### config.mk
export PLATFORM = asap7
export DESIGN_NAME = acc_proc_core
export DESIGN_NICKNAME = d
export VERILOG_FILES = /design/src/rtl/acc_proc_pkg.sv /design/src/rtl/acc_proc_ram.sv /design/src/rtl/acc_proc_core.sv
export SDC_FILE = /design/constraint.sdc
export NUM_CORES = 1
export LEC_CHECK = 0
export ABC_AREA = 1
export BUFFER_PORTS_ARGS = -buffer_cell BUFx4_ASAP7_75t_R
export CORE_AREA = 2 2 40.4 40.6
export CORNER = BC
export CTS_BUF_LIST = BUFx4_ASAP7_75t_R BUFx8_ASAP7_75t_R BUFx16f_ASAP7_75t_R
export DETAILED_ROUTE_END_ITERATION = 10
export DIE_AREA = 0 0 42.4 42.6
export GPL_ROUTABILITY_DRIVEN = 0
export GPL_TIMING_DRIVEN = 0
export PLACE_DENSITY = 0.59
export SYNTH_ARGS = -nofsm -noshare
export SYNTH_HDL_FRONTEND = slang
export SYNTH_HIERARCHICAL = 1
export SYNTH_MINIMUM_KEEP_SIZE = 0
export SYNTH_SLANG_ARGS = --single-unit
### constraint.sdc
# times in ps, capacitances in fF
create_clock -name clk -period 290 [get_ports clk]
set_input_delay 29 -clock clk [delete_from_list [all_inputs] [get_ports clk]]
set_output_delay 29 -clock clk [all_outputs]
set_load 0.5 [all_outputs]
### src/rtl/acc_proc_pkg.sv
// Shared opcode and state definitions for the accumulator processor core.
package acc_proc_pkg;

  localparam int OPC_W = 4;

  typedef enum logic [OPC_W-1:0] {
    OP_LDA  = 4'h0,
    OP_STA  = 4'h1,
    OP_ADD  = 4'h2,
    OP_SUB  = 4'h3,
    OP_AND  = 4'h4,
    OP_OR   = 4'h5,
    OP_XOR  = 4'h6,
    OP_IN   = 4'h7,
    OP_OUT  = 4'h8,
    OP_JMP  = 4'h9,
    OP_JZ   = 4'hA,
    OP_JPOS = 4'hB,
    OP_JC   = 4'hC,
    OP_SHL  = 4'hD,
    OP_SHR  = 4'hE,
    OP_HALT = 4'hF
  } opcode_e;

  typedef enum logic [2:0] {
    ST_IDLE,
    ST_FETCH,
    ST_DECODE,
    ST_EXEC,
    ST_WBACK,
    ST_WAIT_IN,
    ST_WAIT_OUT,
    ST_HALTED
  } state_e;

endpackage

### src/rtl/acc_proc_ram.sv
// Single-port program/data RAM with synchronous read; shared by fetch, operand access and the load port.
module acc_proc_ram #(
  parameter int DATA_W = 10,
  parameter int ADDR_W = 6
) (
  input  logic              clk,
  input  logic              we,
  input  logic [ADDR_W-1:0] addr,
  input  logic [DATA_W-1:0] wdata,
  output logic [DATA_W-1:0] q
);

  logic [DATA_W-1:0] mem [2**ADDR_W];

  // NOTE: no reset here -- RAM arrays cannot be reset in one cycle, and program contents must survive rst_n.
  always_ff @(posedge clk) begin
    if (we) mem[addr] <= wdata;
    q <= mem[addr];
  end

endmodule

### src/rtl/acc_proc_core.sv
// Multi-cycle accumulator processor: FETCH/DECODE/EXEC(/WBACK) sequencing over a shared RAM,
// with ready/valid input and output ports and an external program load/readback port.
module acc_proc_core
  import acc_proc_pkg::*;
#(
  parameter int DATA_W = 10,
  parameter int ADDR_W = 6
) (
  input  logic              clk,
  input  logic              rst_n,
  input  logic              start,
  input  logic              prog_we,
  input  logic [ADDR_W-1:0] prog_addr,
  input  logic [DATA_W-1:0] prog_wdata,
  output logic [DATA_W-1:0] prog_rdata,
  input  logic              in_valid,
  input  logic [DATA_W-1:0] in_data,
  output logic              in_ready,
  output logic              out_valid,
  output logic [DATA_W-1:0] out_data,
  input  logic              out_ready,
  output logic              busy,
  output logic              halted,
  output logic [DATA_W-1:0] a_out,
  output logic [ADDR_W-1:0] pc_out,
  output logic [DATA_W-1:0] ir_out,
  output logic              zero,
  output logic              pos,
  output logic              carry,
  output logic              ovf
);

  localparam int MSB = DATA_W - 1;

  state_e            state, state_d;
  logic [DATA_W-1:0] a, a_d, ir, ir_d;
  logic [ADDR_W-1:0] pc, pc_d;
  logic              carry_d, ovf_d;

  logic              mem_we;
  logic [ADDR_W-1:0] mem_addr;
  logic [DATA_W-1:0] mem_wdata, mem_q;

  opcode_e           op;
  logic [ADDR_W-1:0] opd;
  logic [DATA_W:0]   sum, diff;
  logic              idle_like;

  assign op        = opcode_e'(ir[DATA_W-1 -: OPC_W]);
  assign opd       = ir[ADDR_W-1:0];
  assign idle_like = (state == ST_IDLE) || (state == ST_HALTED);

  // Top bit of the widened difference is the unsigned borrow (A < M).
  assign sum  = {1'b0, a} + {1'b0, mem_q};
  assign diff = {1'b0, a} - {1'b0, mem_q};

  acc_proc_ram #(.DATA_W(DATA_W), .ADDR_W(ADDR_W)) u_ram (
    .clk   (clk),
    .we    (mem_we),
    .addr  (mem_addr),
    .wdata (mem_wdata),
    .q     (mem_q)
  );

  // NOTE: every signal written below gets a default first, so no path leaves one unassigned and no latch is inferred.
  always_comb begin
    state_d   = state;
    a_d       = a;
    pc_d      = pc;
    ir_d      = ir;
    carry_d   = carry;
    ovf_d     = ovf;
    in_ready  = 1'b0;
    out_valid = 1'b0;
    mem_we    = 1'b0;
    mem_addr  = prog_addr;
    mem_wdata = prog_wdata;

    case (state)
      ST_IDLE, ST_HALTED: begin
        mem_we = prog_we;
        if (start) begin
          pc_d    = '0;
          carry_d = 1'b0;
          ovf_d   = 1'b0;
          state_d = ST_FETCH;
        end
      end
      ST_FETCH: begin
        mem_addr = pc;
        state_d  = ST_DECODE;
      end
      ST_DECODE: begin
        ir_d    = mem_q;
        pc_d    = pc + ADDR_W'(1);
        state_d = ST_EXEC;
      end
      ST_EXEC: begin
        mem_addr = opd;
        state_d  = ST_FETCH;
        case (op)
          OP_LDA, OP_ADD, OP_SUB, OP_AND, OP_OR, OP_XOR: state_d = ST_WBACK;
          OP_STA: begin
            mem_we    = 1'b1;
            mem_wdata = a;
          end
          OP_IN:   state_d = ST_WAIT_IN;
          OP_OUT:  state_d = ST_WAIT_OUT;
          OP_JMP:  pc_d = opd;
          OP_JZ:   if (a == '0) pc_d = opd;
          OP_JPOS: if (!a[MSB]) pc_d = opd;
          OP_JC:   if (carry) pc_d = opd;
          OP_SHL: begin
            carry_d = a[MSB];
            a_d     = {a[MSB-1:0], 1'b0};
          end
          OP_SHR: begin
            carry_d = a[0];
            a_d     = {1'b0, a[MSB:1]};
          end
          default: state_d = ST_HALTED;
        endcase
      end
      ST_WBACK: begin
        state_d = ST_FETCH;
        case (op)
          OP_LDA: a_d = mem_q;
          OP_ADD: begin
            a_d     = sum[MSB:0];
            carry_d = sum[DATA_W];
            ovf_d   = (a[MSB] == mem_q[MSB]) && (sum[MSB] != a[MSB]);
          end
          OP_SUB: begin
            a_d     = diff[MSB:0];
            carry_d = diff[DATA_W];
            ovf_d   = (a[MSB] != mem_q[MSB]) && (diff[MSB] != a[MSB]);
          end
          OP_AND:  a_d = a & mem_q;
          OP_OR:   a_d = a | mem_q;
          OP_XOR:  a_d = a ^ mem_q;
          default: ;
        endcase
      end
      ST_WAIT_IN: begin
        in_ready = 1'b1;
        if (in_valid) begin
          a_d     = in_data;
          state_d = ST_FETCH;
        end
      end
      ST_WAIT_OUT: begin
        out_valid = 1'b1;
        if (out_ready) state_d = ST_FETCH;
      end
      default: state_d = ST_IDLE;
    endcase
  end

  // NOTE: state registers use non-blocking assignment so every register samples pre-edge values.
  always_ff @(posedge clk or negedge rst_n) begin
    if (!rst_n) begin
      state <= ST_IDLE;
      a     <= '0;
      pc    <= '0;
      ir    <= '0;
      carry <= 1'b0;
      ovf   <= 1'b0;
    end else begin
      state <= state_d;
      a     <= a_d;
      pc    <= pc_d;
      ir    <= ir_d;
      carry <= carry_d;
      ovf   <= ovf_d;
    end
  end

  assign prog_rdata = mem_q;
  assign out_data   = a;
  assign a_out      = a;
  assign pc_out     = pc;
  assign ir_out     = ir;
  assign zero       = (a == '0);
  assign pos        = ~a[MSB];
  assign busy       = ~idle_like;
  assign halted     = (state == ST_HALTED);

endmodule
### After elaboration in Yosys (flattened, before gate mapping)

Memories as Yosys holds them, arrays and structs flattened. A register that Yosys moved wholly into a read port is not among the register bits.
Index checks and enable logic that the tools add are counted.

* memories: 1
* word-level logic and storage cells: 98
* bits in registers: 31
* memory bits (writable): 640

Memory list
* u_ram.mem: depth 64, width 10, read ports 1, clocked after Yosys merged registers in 1, wr ports 1, line acc_proc_ram.sv:13 `logic [DATA_W-1:0] mem [2**ADDR_W];`

* equal/unequal tests: 35
* mux-type cells: 30
* reductions and logical operators: 18
* add/subtract/negate cells: 3
* bitwise gates (word level): 5

Operators by type and width (number)
* 10-bit one-hot mux with 6 select lines: 1
* 10-bit 2-to-1 mux: 3
* 10-bit one-hot mux with 3 select lines: 1
* 4-bit equality test, second input constant: 7
* 6-bit 2-to-1 mux: 4
* 6-bit one-hot mux with 4 select lines: 1
* 3-bit one-hot mux with 7 select lines: 1
* 10-bit one-hot mux with 2 select lines: 1
* 6-bit one-hot mux with 3 select lines: 1
* 4-bit by 3-bit equality test with 1-bit output, second input constant: 4
* 3-bit equality test, second input constant: 4
* 3-bit != test, second input constant: 4
* 3-bit one-hot mux with 4 select lines: 1
* 6-bit one-hot mux with 2 select lines: 1
* 10-bit by 10-bit adder with 11-bit output: 1
* 10-bit by 10-bit subtractor with 11-bit output: 1
* 10-bit bitwise AND: 1
* 10-bit zero test: 1
* 10-bit bitwise OR: 1
* 1-bit one-hot mux with 2 select lines: 5
* 10-bit XOR: 1
* 3-bit 2-to-1 mux: 3
* 3-bit nonzero test: 3
* 4-bit by 2-bit equality test with 1-bit output, second input constant: 2
* 24 further kinds: 38

### Longest topological paths before layout

Gate-level depths: netlist (run 1).

* word-level depth: 5
* gate-level depth with buffers: 15
* mapped depth without buffers: 15

### By module

Netlist (run 1), hierarchy kept.

By module, submodules not included
* acc_proc_ram: area an instance 477.320 um2, cells an instance 3698, instances 1
* acc_proc_core: area an instance 64.560 um2, cells an instance 583, instances 1

### Worst setup path before layout (run 1)

Ideal clock, no wire load.

* path kind: register -> register
* from: reg state[2]
* to: mem u_ram.mem[0][8]
* stages on the path, launching flop included: 15
* slack: -3.1 ps
* arrival: 278.0 ps
* cells stage by stage: DFFASRHQNx1 -> BUFx3 -> INVx4 -> NOR2x1 -> INVx1 -> AO32x1 -> AO21x1 -> BUFx6f -> NOR2x2 -> AND3x1 -> BUFx2 -> NAND2x1 -> BUFx3 -> NAND2x1 -> OA21x2

* elaborated cells on any way between the ends: 10

RTL lines
* start: declaration: line acc_proc_core.sv:35 `state_e state, state_d;`
* start signal: assignment: line acc_proc_core.sv:169 `state <= state_d;`
* 3-bit by 2-bit equality test with 1-bit output or 3-bit by 1-bit equality test with 1-bit output (tied branches): line acc_proc_core.sv:79 `case (state)`
* 6-bit one-hot mux with 2 select lines (*): line acc_proc_core.sv:79
* named net mem_addr[2]: line acc_proc_core.sv:41 `logic [ADDR_W-1:0] mem_addr;`
* end: declaration: line acc_proc_ram.sv:13

Mark *: on every way through the listed nets, which the timed path passes. The rest lies on a longest branch.

### Final worst setup path (run 1)

* from: reg state[2]
* to: reg u_ram.q[0] (read register of u_ram.mem)

* cells in the longest elaborated chain, start to end: 2
* elaborated cells on any way between the ends: 3

RTL lines
* 3-bit by 2-bit equality test with 1-bit output or 3-bit by 1-bit equality test with 1-bit output (tied branches): line acc_proc_core.sv:79
* 6-bit one-hot mux with 2 select lines (*): line acc_proc_core.sv:79
* named net mem_addr[0]: line acc_proc_core.sv:41
* end: declaration: line acc_proc_ram.sv:10 `output logic [DATA_W-1:0] q`

Marked as above.
A chain may end at the register's enable or synchronous reset.

==> impl_metrics.yaml, run 1 <==
hold_path:
  hold_start: "in_data[2]"
  hold_end: "a_out[2]"
  whs_path_depth: 6
  min_path_type: "input pin to flip-flop"
clocking:
  cts_root_buffer: "BUFx8"
  cts_buffer_depth: 3
  cts_buffers: 39
  cts.clk_slew.worst_paths_ps: 17
  cts_tree: "built"
  clock_sinks: 681
  clock_latency_ps: 80
  htree_levels: 2
detailed_routing:
  drcViolationCount: 0
  wire_per_inst_um: 3.24
  wl_m2_um: 6520
  final_antenna_net_count: 0
  dr.pass1.iters: 4
  drt-vias-per-instance: 7.88
  wirelength_um: 16100
  vias: 39152
  wl_m3_um: 8050
  first_iter_violations: 479
  wl_m4_um: 1270
synth:
  yosysWarnings: 33
  syn_avg_cell_area_um2: 0.127
  ys_seq_elements: 681
  syn_inst: 4281
  yosysTopAreaCell: "DFFHQNx1"
  synth.distinct_cells: 42
  ys_seq_area_frac: 0.371
  yosys-top-cells-area: "DFFHQNx1 (35%), OA21x2 (13%), NAND2x1 (13%)"
  synthesis.area_um2: 542
  yosysTopAreaCellShare: 0.350
finish:
  areaGrowthSynthToFinish_pct: 13.9
  nets: 4614
  antenna_cells: 0
  fin_cells: 4966
  drive_gt1_frac: 0.365
  final_util: 0.420
pwr:
  peakVddDrop_mv: 12.1
  p_leak_nw: 442
  p_per_area_nw_per_um2: 38700
floorplanning:
  dieArea_um2: 1810
  die_w_um: 42.4
  start_util: 0.369
  num_rows: 142
  die_y_um: 42.6
  core-area_um2: 1470
  io_pins: 86
sta:
  max_slew_margin: 0.627
  post-route-period-util: 1.16
  drv_slew: 0
  setup_viol: 650
  max_slew.worst_pin.slew_ps: 119
  fmax_mhz: 2970
  skew_ps: 10.6
  rsz0062_at_grt: "yes"
  hold_ws_ps: 8.43
  finalHoldViolCount: 0
  fin_crit_ps: 337
  finalWorstSetupSlack_ps: -46.7
global_route:
  grt_first_pass_wirelength_um: 22400
  grt_pass1_vias: 33243
  grt_overflow: 0
  track_usage: 0.103
  grt_start_max_net_pins: 32
setup_path:
  slowest_stage: "DFFASRHQNx1"
  max_stage_delay_ps: 43
  cp-start-kind: "flip-flop"
  path_class: "flip-flop to flip-flop"
  critPathLaunch: "state[2]"
  reg2reg_depth: 15
  regToRegSetupSlack_ps: -47
  path_max_fanout: 8
  worstPathArrival_ps: 400
  worstPathCellList: "BUFx6f > INVx6 > NOR2x2 > AND3x1 > AO221x2 > BUFx6f > BUFx12f > BUFx12f > NOR2x1 > OAI21x1 > AOI21x1 > OAI21x1 > NAND2x1 > NOR2x1 > NAND3x1"
  cp_data_required_time_ps: 354
  timing.rr.start: "state[2]"
  worstSetupEndpointType: "flip-flop"
  r2r_end: "u_ram/q[0]"
outcome:
  failed_checks: "setup timing"
  status: "finished, violations left"
flow_run:
  drv_cap: 0
placed_design:
  dp_worst_setup_slack_ps: -78.5
  io_buffers: 85
  dp.cells: 4752
  dp_hpwl_um: 11500
-- flip-flops by register name, indices dropped and copies added (netlist names) --
name and flops:
ovf 1, state 3, pc_out 6, carry 1
u_ram/mem 640, ir_out 10, a_out 10, u_ram/q 10
-- kinds of logic (layout without fill, tap and decap cells) --
group | after synthesis | after routing | synth area share
XOR/XNOR | 16 | 16 | 0.00474
other | 1 | 31 | 0.0000807
flip-flops | 681 | 681 | 0.371
AO/OA/AOI/OAI | 1374 | 1374 | 0.273
buffers and inverters | 548 | 847 | 0.0753
adder cells (fa/ha/maj) | 4 | 4 | 0.00137
AND/OR/NAND/NOR | 1657 | 1657 | 0.274
-- Yosys cell counts --
library cell,instances
NAND2x1,782
NOR2x1,719
OA21x2,714
DFFHQNx1,650
OAI21x1,341
BUFx2,199
AOI21x1,176
BUFx3,139
INVx1,139
AO21x1,106
AND3x1,62
BUFx6f,31
DFFASRHQNx1,31
AND2x2,30
NAND3x1,23
NAND2x2,19
INVx2,15
AO221x1,13
BUFx4f,11
XOR2x2,11
NOR2x2,10
AOI22x1,7
INVx3,7
AO32x1,6
AND2x4,5
XNOR2x2,5
AO22x1,4
FAx1,3
OAI22x1,3
OR4x1,3
AOI221x1,2
BUFx5,2
INVx4,2
OR2x2,2
OR3x1,2
AOI211x1,1
BUFx12f,1
BUFx4,1
INVx6,1
MAJx2,1
OA22x2,1
TIEHIx1,1
-- layer usage --
metal,GRT usage,part of all wire,vias to the layer above
M6,0,0,0
M1,-,-,14408
M2,0.249,0.41,22579
M3,0.218,0.50,2015
M5,0.0116,0.015,2
M4,0.0192,0.079,148
M7,0,0,-
-- layout make-up --
type,count,area (um^2)
plain buffers,383,45.7
clock buffers,48,13.6
clock inverters,24,2.71
fillers,7352,853
inverters,164,8.02
multi-input cells,3051,310
flip-flops and latches,681,201
well taps,356,10.4
tie cells,31,1.36
repair buffers,228,24.5
-- stage by stage --
stage | instance area (um^2) | power, mW | TNS, ps
after floorplan | 543 | 17.6 | 0
after global placement | 562 | 19.8 | -31726
after detailed placement | 562 | 19.8 | -30961
after CTS | 605 | 23.6 | -9157
after global routing | 617 | 24.5 | -20920
final | 617 | 23.9 | -16809
-- worst max-delay path by stage --
stage | end | slack [ps] | cells after the start
5_1_grt | u_ram/q[0] | -53 | 15
2_1_floorplan | u_ram/mem[0][8] | 3 | 14
3_5_place_dp | u_ram/q[0] | -78 | 14
3_3_place_gp | u_ram/q[0] | -82 | 14
6_report | u_ram/q[0] | -47 | 15
4_1_cts | u_ram/q[7] | -38 | 15
-- timing repair --
item	in CTS	in global routing
setup buffers	40	11
gates resized for setup	483	233
setup endpoints to repair	650	653
endpoints found under the hold margin	53	0
cloned	40	19
pin swaps	51	46
hold buffers	35	0
-- critical path, delay by kind of cell (launching register included) --
| family | cells | cell delay, ps |
|---|---|---|
| and+or+nand+nor | 6 | 95 |
| DFF | 1 | 43 |
| buffers and inverters | 5 | 86 |
| AOI/OAI and AO/OA | 4 | 68 |
-- cells in the final DEF (no fill, tap or decap), types with 7 or more instances in the layout --
cell	synthesis	routed
BUFx4f	11	33
INVx3	7	18
AOI21x1	176	176
OA21x2	714	714
BUFx6f	31	179
BUFx12f	1	36
BUFx2	199	156
NOR2x1	719	703
BUFx8	0	9
NAND2x2	19	168
BUFx4	1	89
NAND2x1	782	633
INVx2	15	20
NOR2x2	10	26
AND3x1	62	60
XOR2x2	11	11
BUFx3	139	119
OAI21x1	341	341
AO221x1	13	10
DFFHQNx1	650	650
INVx1	139	135
AO21x1	106	103
AND2x2	30	30
TIEHIx1	1	31
NAND3x1	23	23
BUFx16f	0	37
DFFASRHQNx1	31	31
AOI22x1	7	7
-- power by group --
| part | internal (mW) | switching (mW) | total (mW) |
|---|---|---|---|
| clock | 1.38 | 1.40 | 2.77 |
| sequential | 5.84 | 1.04 | 6.88 |
| combinational | 6.12 | 8.11 | 14.2 |
No activity file was read; power rests on OpenSTA's default activity.
==> run 2, diff against run 1 <==
Settings changed: ABC_AREA 1 to unset, CORE_AREA 2 2 40.4 40.6 to 2 2 38.1 38.3, DIE_AREA 0 0 42.4 42.6 to 0 0 40.1 40.3.
==> impl_metrics.yaml, run 2 <==
clocking:
  cts_buffers: 38
  cts_root_buffer: "BUFx8"
  cts_tree: "built"
  clock_sinks: 681
  htree_levels: 2
  cts_buffer_depth: 3
  cts.clk_slew.worst_paths_ps: 15
  clock_latency_ps: 81
setup_path:
  cp-start-kind: "flip-flop"
  cp.buffers_inverters: 5
  slowest_stage: "DFFASRHQNx1"
  worstSetupEndpointType: "flip-flop"
  cp_data_required_time_ps: 360
  worstPathArrival_ps: 422
  path_class: "flip-flop to flip-flop"
  critPathTopFamily: "compound AO/OA/AOI/OAI gates"
  critPathMostFrequentCell: "BUFx6f"
  max_stage_delay_ps: 46
  path_max_fanout: 6
  worstPathCellList: "BUFx6f > BUFx12f > NAND2x2 > OA211x2 > AO21x2 > BUFx6f > BUFx12f > AND2x4 > BUFx6f > AO221x1 > AO221x2 > AO222x2 > OR4x1"
global_route:
  grt_pass1_vias: 31340
  grt_first_pass_wirelength_um: 24200
  grt_overflow: 0
  track_usage: 0.129
  grt_start_max_net_pins: 32
finish:
  antenna_cells: 0
  n_fill_cell: 6270
  most-common-layout-cells: "AO21x1 (681), DFFHQNx1 (650), NOR2x1 (542)"
  fin_cells: 4310
  final_common_cell: "AO21x1"
  drive_gt1_frac: 0.326
  final_area_um2: 551
  regMostFlops: "u_ram/mem"
  largest_reg_flops: 640
  areaGrowthSynthToFinish_pct: 15.1
  nets: 3985
sta:
  fin_crit_ps: 352
  max_slew.worst_pin.slew_ps: 113
  skew_ps: 10.1
  fmax_mhz: 2840
  finalWorstSetupSlack_ps: -61.9
  hold_ws_ps: 6.18
  setup_viol: 635
  max_slew_margin: 0.647
  fin_setup_tns_ps: -16519
  rsz0062_at_grt: "yes"
  post-route-period-util: 1.21
  finalHoldViolCount: 0
  drv_slew: 0
pwr:
  peakVddDrop_mv: 12.5
  p_per_area_nw_per_um2: 42900
  p_leak_nw: 368
  total_power_mw: 23.6
synth:
  netlist_top_cells_count: "AO21x1 (687), DFFHQNx1 (650), NOR2x1 (560), BUFx2 (293), NAND2x1 (163)"
  yosysWarnings: 33
  yosys-top-cells-area: "DFFHQNx1 (40%), AO21x1 (13%), NOR2x1 (10%)"
  yosysTopAreaCell: "DFFHQNx1"
  synth_compound_area_frac: 0.287
  synthAdderAreaFrac: 0.00430
  synth_comb_area_leader: "compound AO/OA/AOI/OAI gates"
  synth-xor-area-share: 0.00777
  ys.flop_type: "DFFHQNx1"
  ys_seq_elements: 681
  syn_avg_cell_area_um2: 0.132
  yosysTopAreaCellShare: 0.396
  synth.most_common_cell: "AO21x1"
  synthArstFlopShare: 0.0455
  ys_seq_area_frac: 0.421
  yosys.area_share.simple: 0.205
  syn_inst: 3638
  synth.distinct_cells: 51
  synthesis.area_um2: 479
outcome:
  status: "finished, violations left"
  failed_checks: "setup timing"
placed_design:
  dp_hpwl_um: 12200
  io_buffers: 85
  place_area_um2: 503
  dp.cells: 4086
detailed_routing:
  vias: 39270
  wire_per_inst_um: 4.28
  drt-vias-per-instance: 9.11
  first_iter_violations: 1030
  dr.pass1.iters: 5
  wirelength_um: 18500
  final_antenna_net_count: 0
  drcViolationCount: 0
floorplanning:
  dieArea_um2: 1620
  start_util: 0.370
  io_pins: 86
  num_rows: 133
  die_y_um: 40.3
  core-area_um2: 1290
  die_w_um: 40.1
hold_path:
  min_path_type: "input pin to async pin"
flow_run:
  drv_cap: 0
[run 2: cell count changes after synthesis, moves of 81 or more]
cell     change
NOR2x1     -159
AOI21x1    -153
OAI21x1    -316
BUFx3       -84
OA21x2     -571
BUFx2       +94
AO21x1     +581
NAND2x1    -619
OAI22x1     +81
AND2x2     +104
[run 2: area by class of cell]
class | count | area, um^2 | area share
plain buffers | 362 | 42.0 | 0.0763
clock buffers | 55 | 14.7 | 0.0267
clock inverters | 12 | 1.75 | 0.00318
inverters | 172 | 8.02 | 0.0146
multi-input cells | 2420 | 247 | 0.448
flip-flops and latches | 681 | 201 | 0.366
well taps | 333 | 9.71 | 0.0176
tie cells | 31 | 1.36 | 0.00246
repair buffers | 244 | 25.0 | 0.0454
[run 2: layer usage]
layer  track usage  vias to the layer above  wire length [um]  share of wire
M2           0.292                    22128              6440           0.35
M7               0                        -                 0              0
M6         0.00337                        0                67         0.0036
M1               -                    13108                 -              -
M3           0.249                     3550              8420           0.46
M5          0.0332                       30               676          0.037
M4          0.0577                      454              2860           0.16
[run 2: power by group]
| group | leakage [nW] | internal, mW | switching, mW |
|---|---|---|---|
| clock | 15.4 | 1.45 | 1.36 |
| combinational | 264 | 6.78 | 7.08 |
| sequential | 88.6 | 5.97 | 0.981 |
[run 2: worst paths after layout]
check / from / cells past startpoint / endpoint / slack, ps
hold reg to reg: u_ram/mem[19][0] / 1 / u_ram/mem[19][0] / 37
min in group clk: in_data[9] / 5 / a_out[9] / 9
max in group asynchronous: rst_n / 4 / pc_out[5] / 251
setup / recovery: state[1] / 13 / u_ram/q[3] / -62
setup reg to reg: state[1] / 13 / u_ram/q[3] / -62
hold / removal: rst_n / 4 / a_out[0] / 6
[run 2: cell families (layout without fill, tap and decap cells)]
| family | Yosys count | in the layout |
|---|---|---|
| other | 1 | 31 |
| xor gates and xnor gates | 23 | 23 |
| AOI/OAI and AO/OA | 1278 | 1278 |
| and+or+nand+nor | 1104 | 1105 |
| adders and majority gates | 14 | 14 |
| DFF | 681 | 681 |
| buffers and inverters | 537 | 845 |
[run 2: worst reg2reg max path: stages (launching register included)]
cell and delay [ps]:
DFFASRHQNx1 46, BUFx6f 18, BUFx12f 16, NAND2x2 6
OA211x2 26, AO21x2 23, BUFx6f 18, BUFx12f 30
AND2x4 19, BUFx6f 17, AO221x1 24, AO221x2 30
AO222x2 37, OR4x1 37
[run 2: repair_timing]
| action | 4_1_cts | 5_1_grt |
|---|---|---|
| pin swaps | 43 | 34 |
| hold buffers | 18 | 0 |
| setup endpoints to repair | 654 | 657 |
| gates resized for setup | 336 | 99 |
| endpoints found under the hold margin | 45 | 0 |
| gates cloned | 19 | 8 |
| setup buffers | 81 | 34 |
[run 2: through the flow]
| stage | util | setup WS, ps |
|---|---|---|
| 2_1_floorplan | - | -13.3 |
| 3_3_place_gp | 0.389 | -105 |
| 3_5_place_dp | 0.389 | -103 |
| 4_1_cts | 0.420 | -56.2 |
| 5_1_grt | 0.426 | -64.6 |
| 6_report | 0.426 | -61.9 |
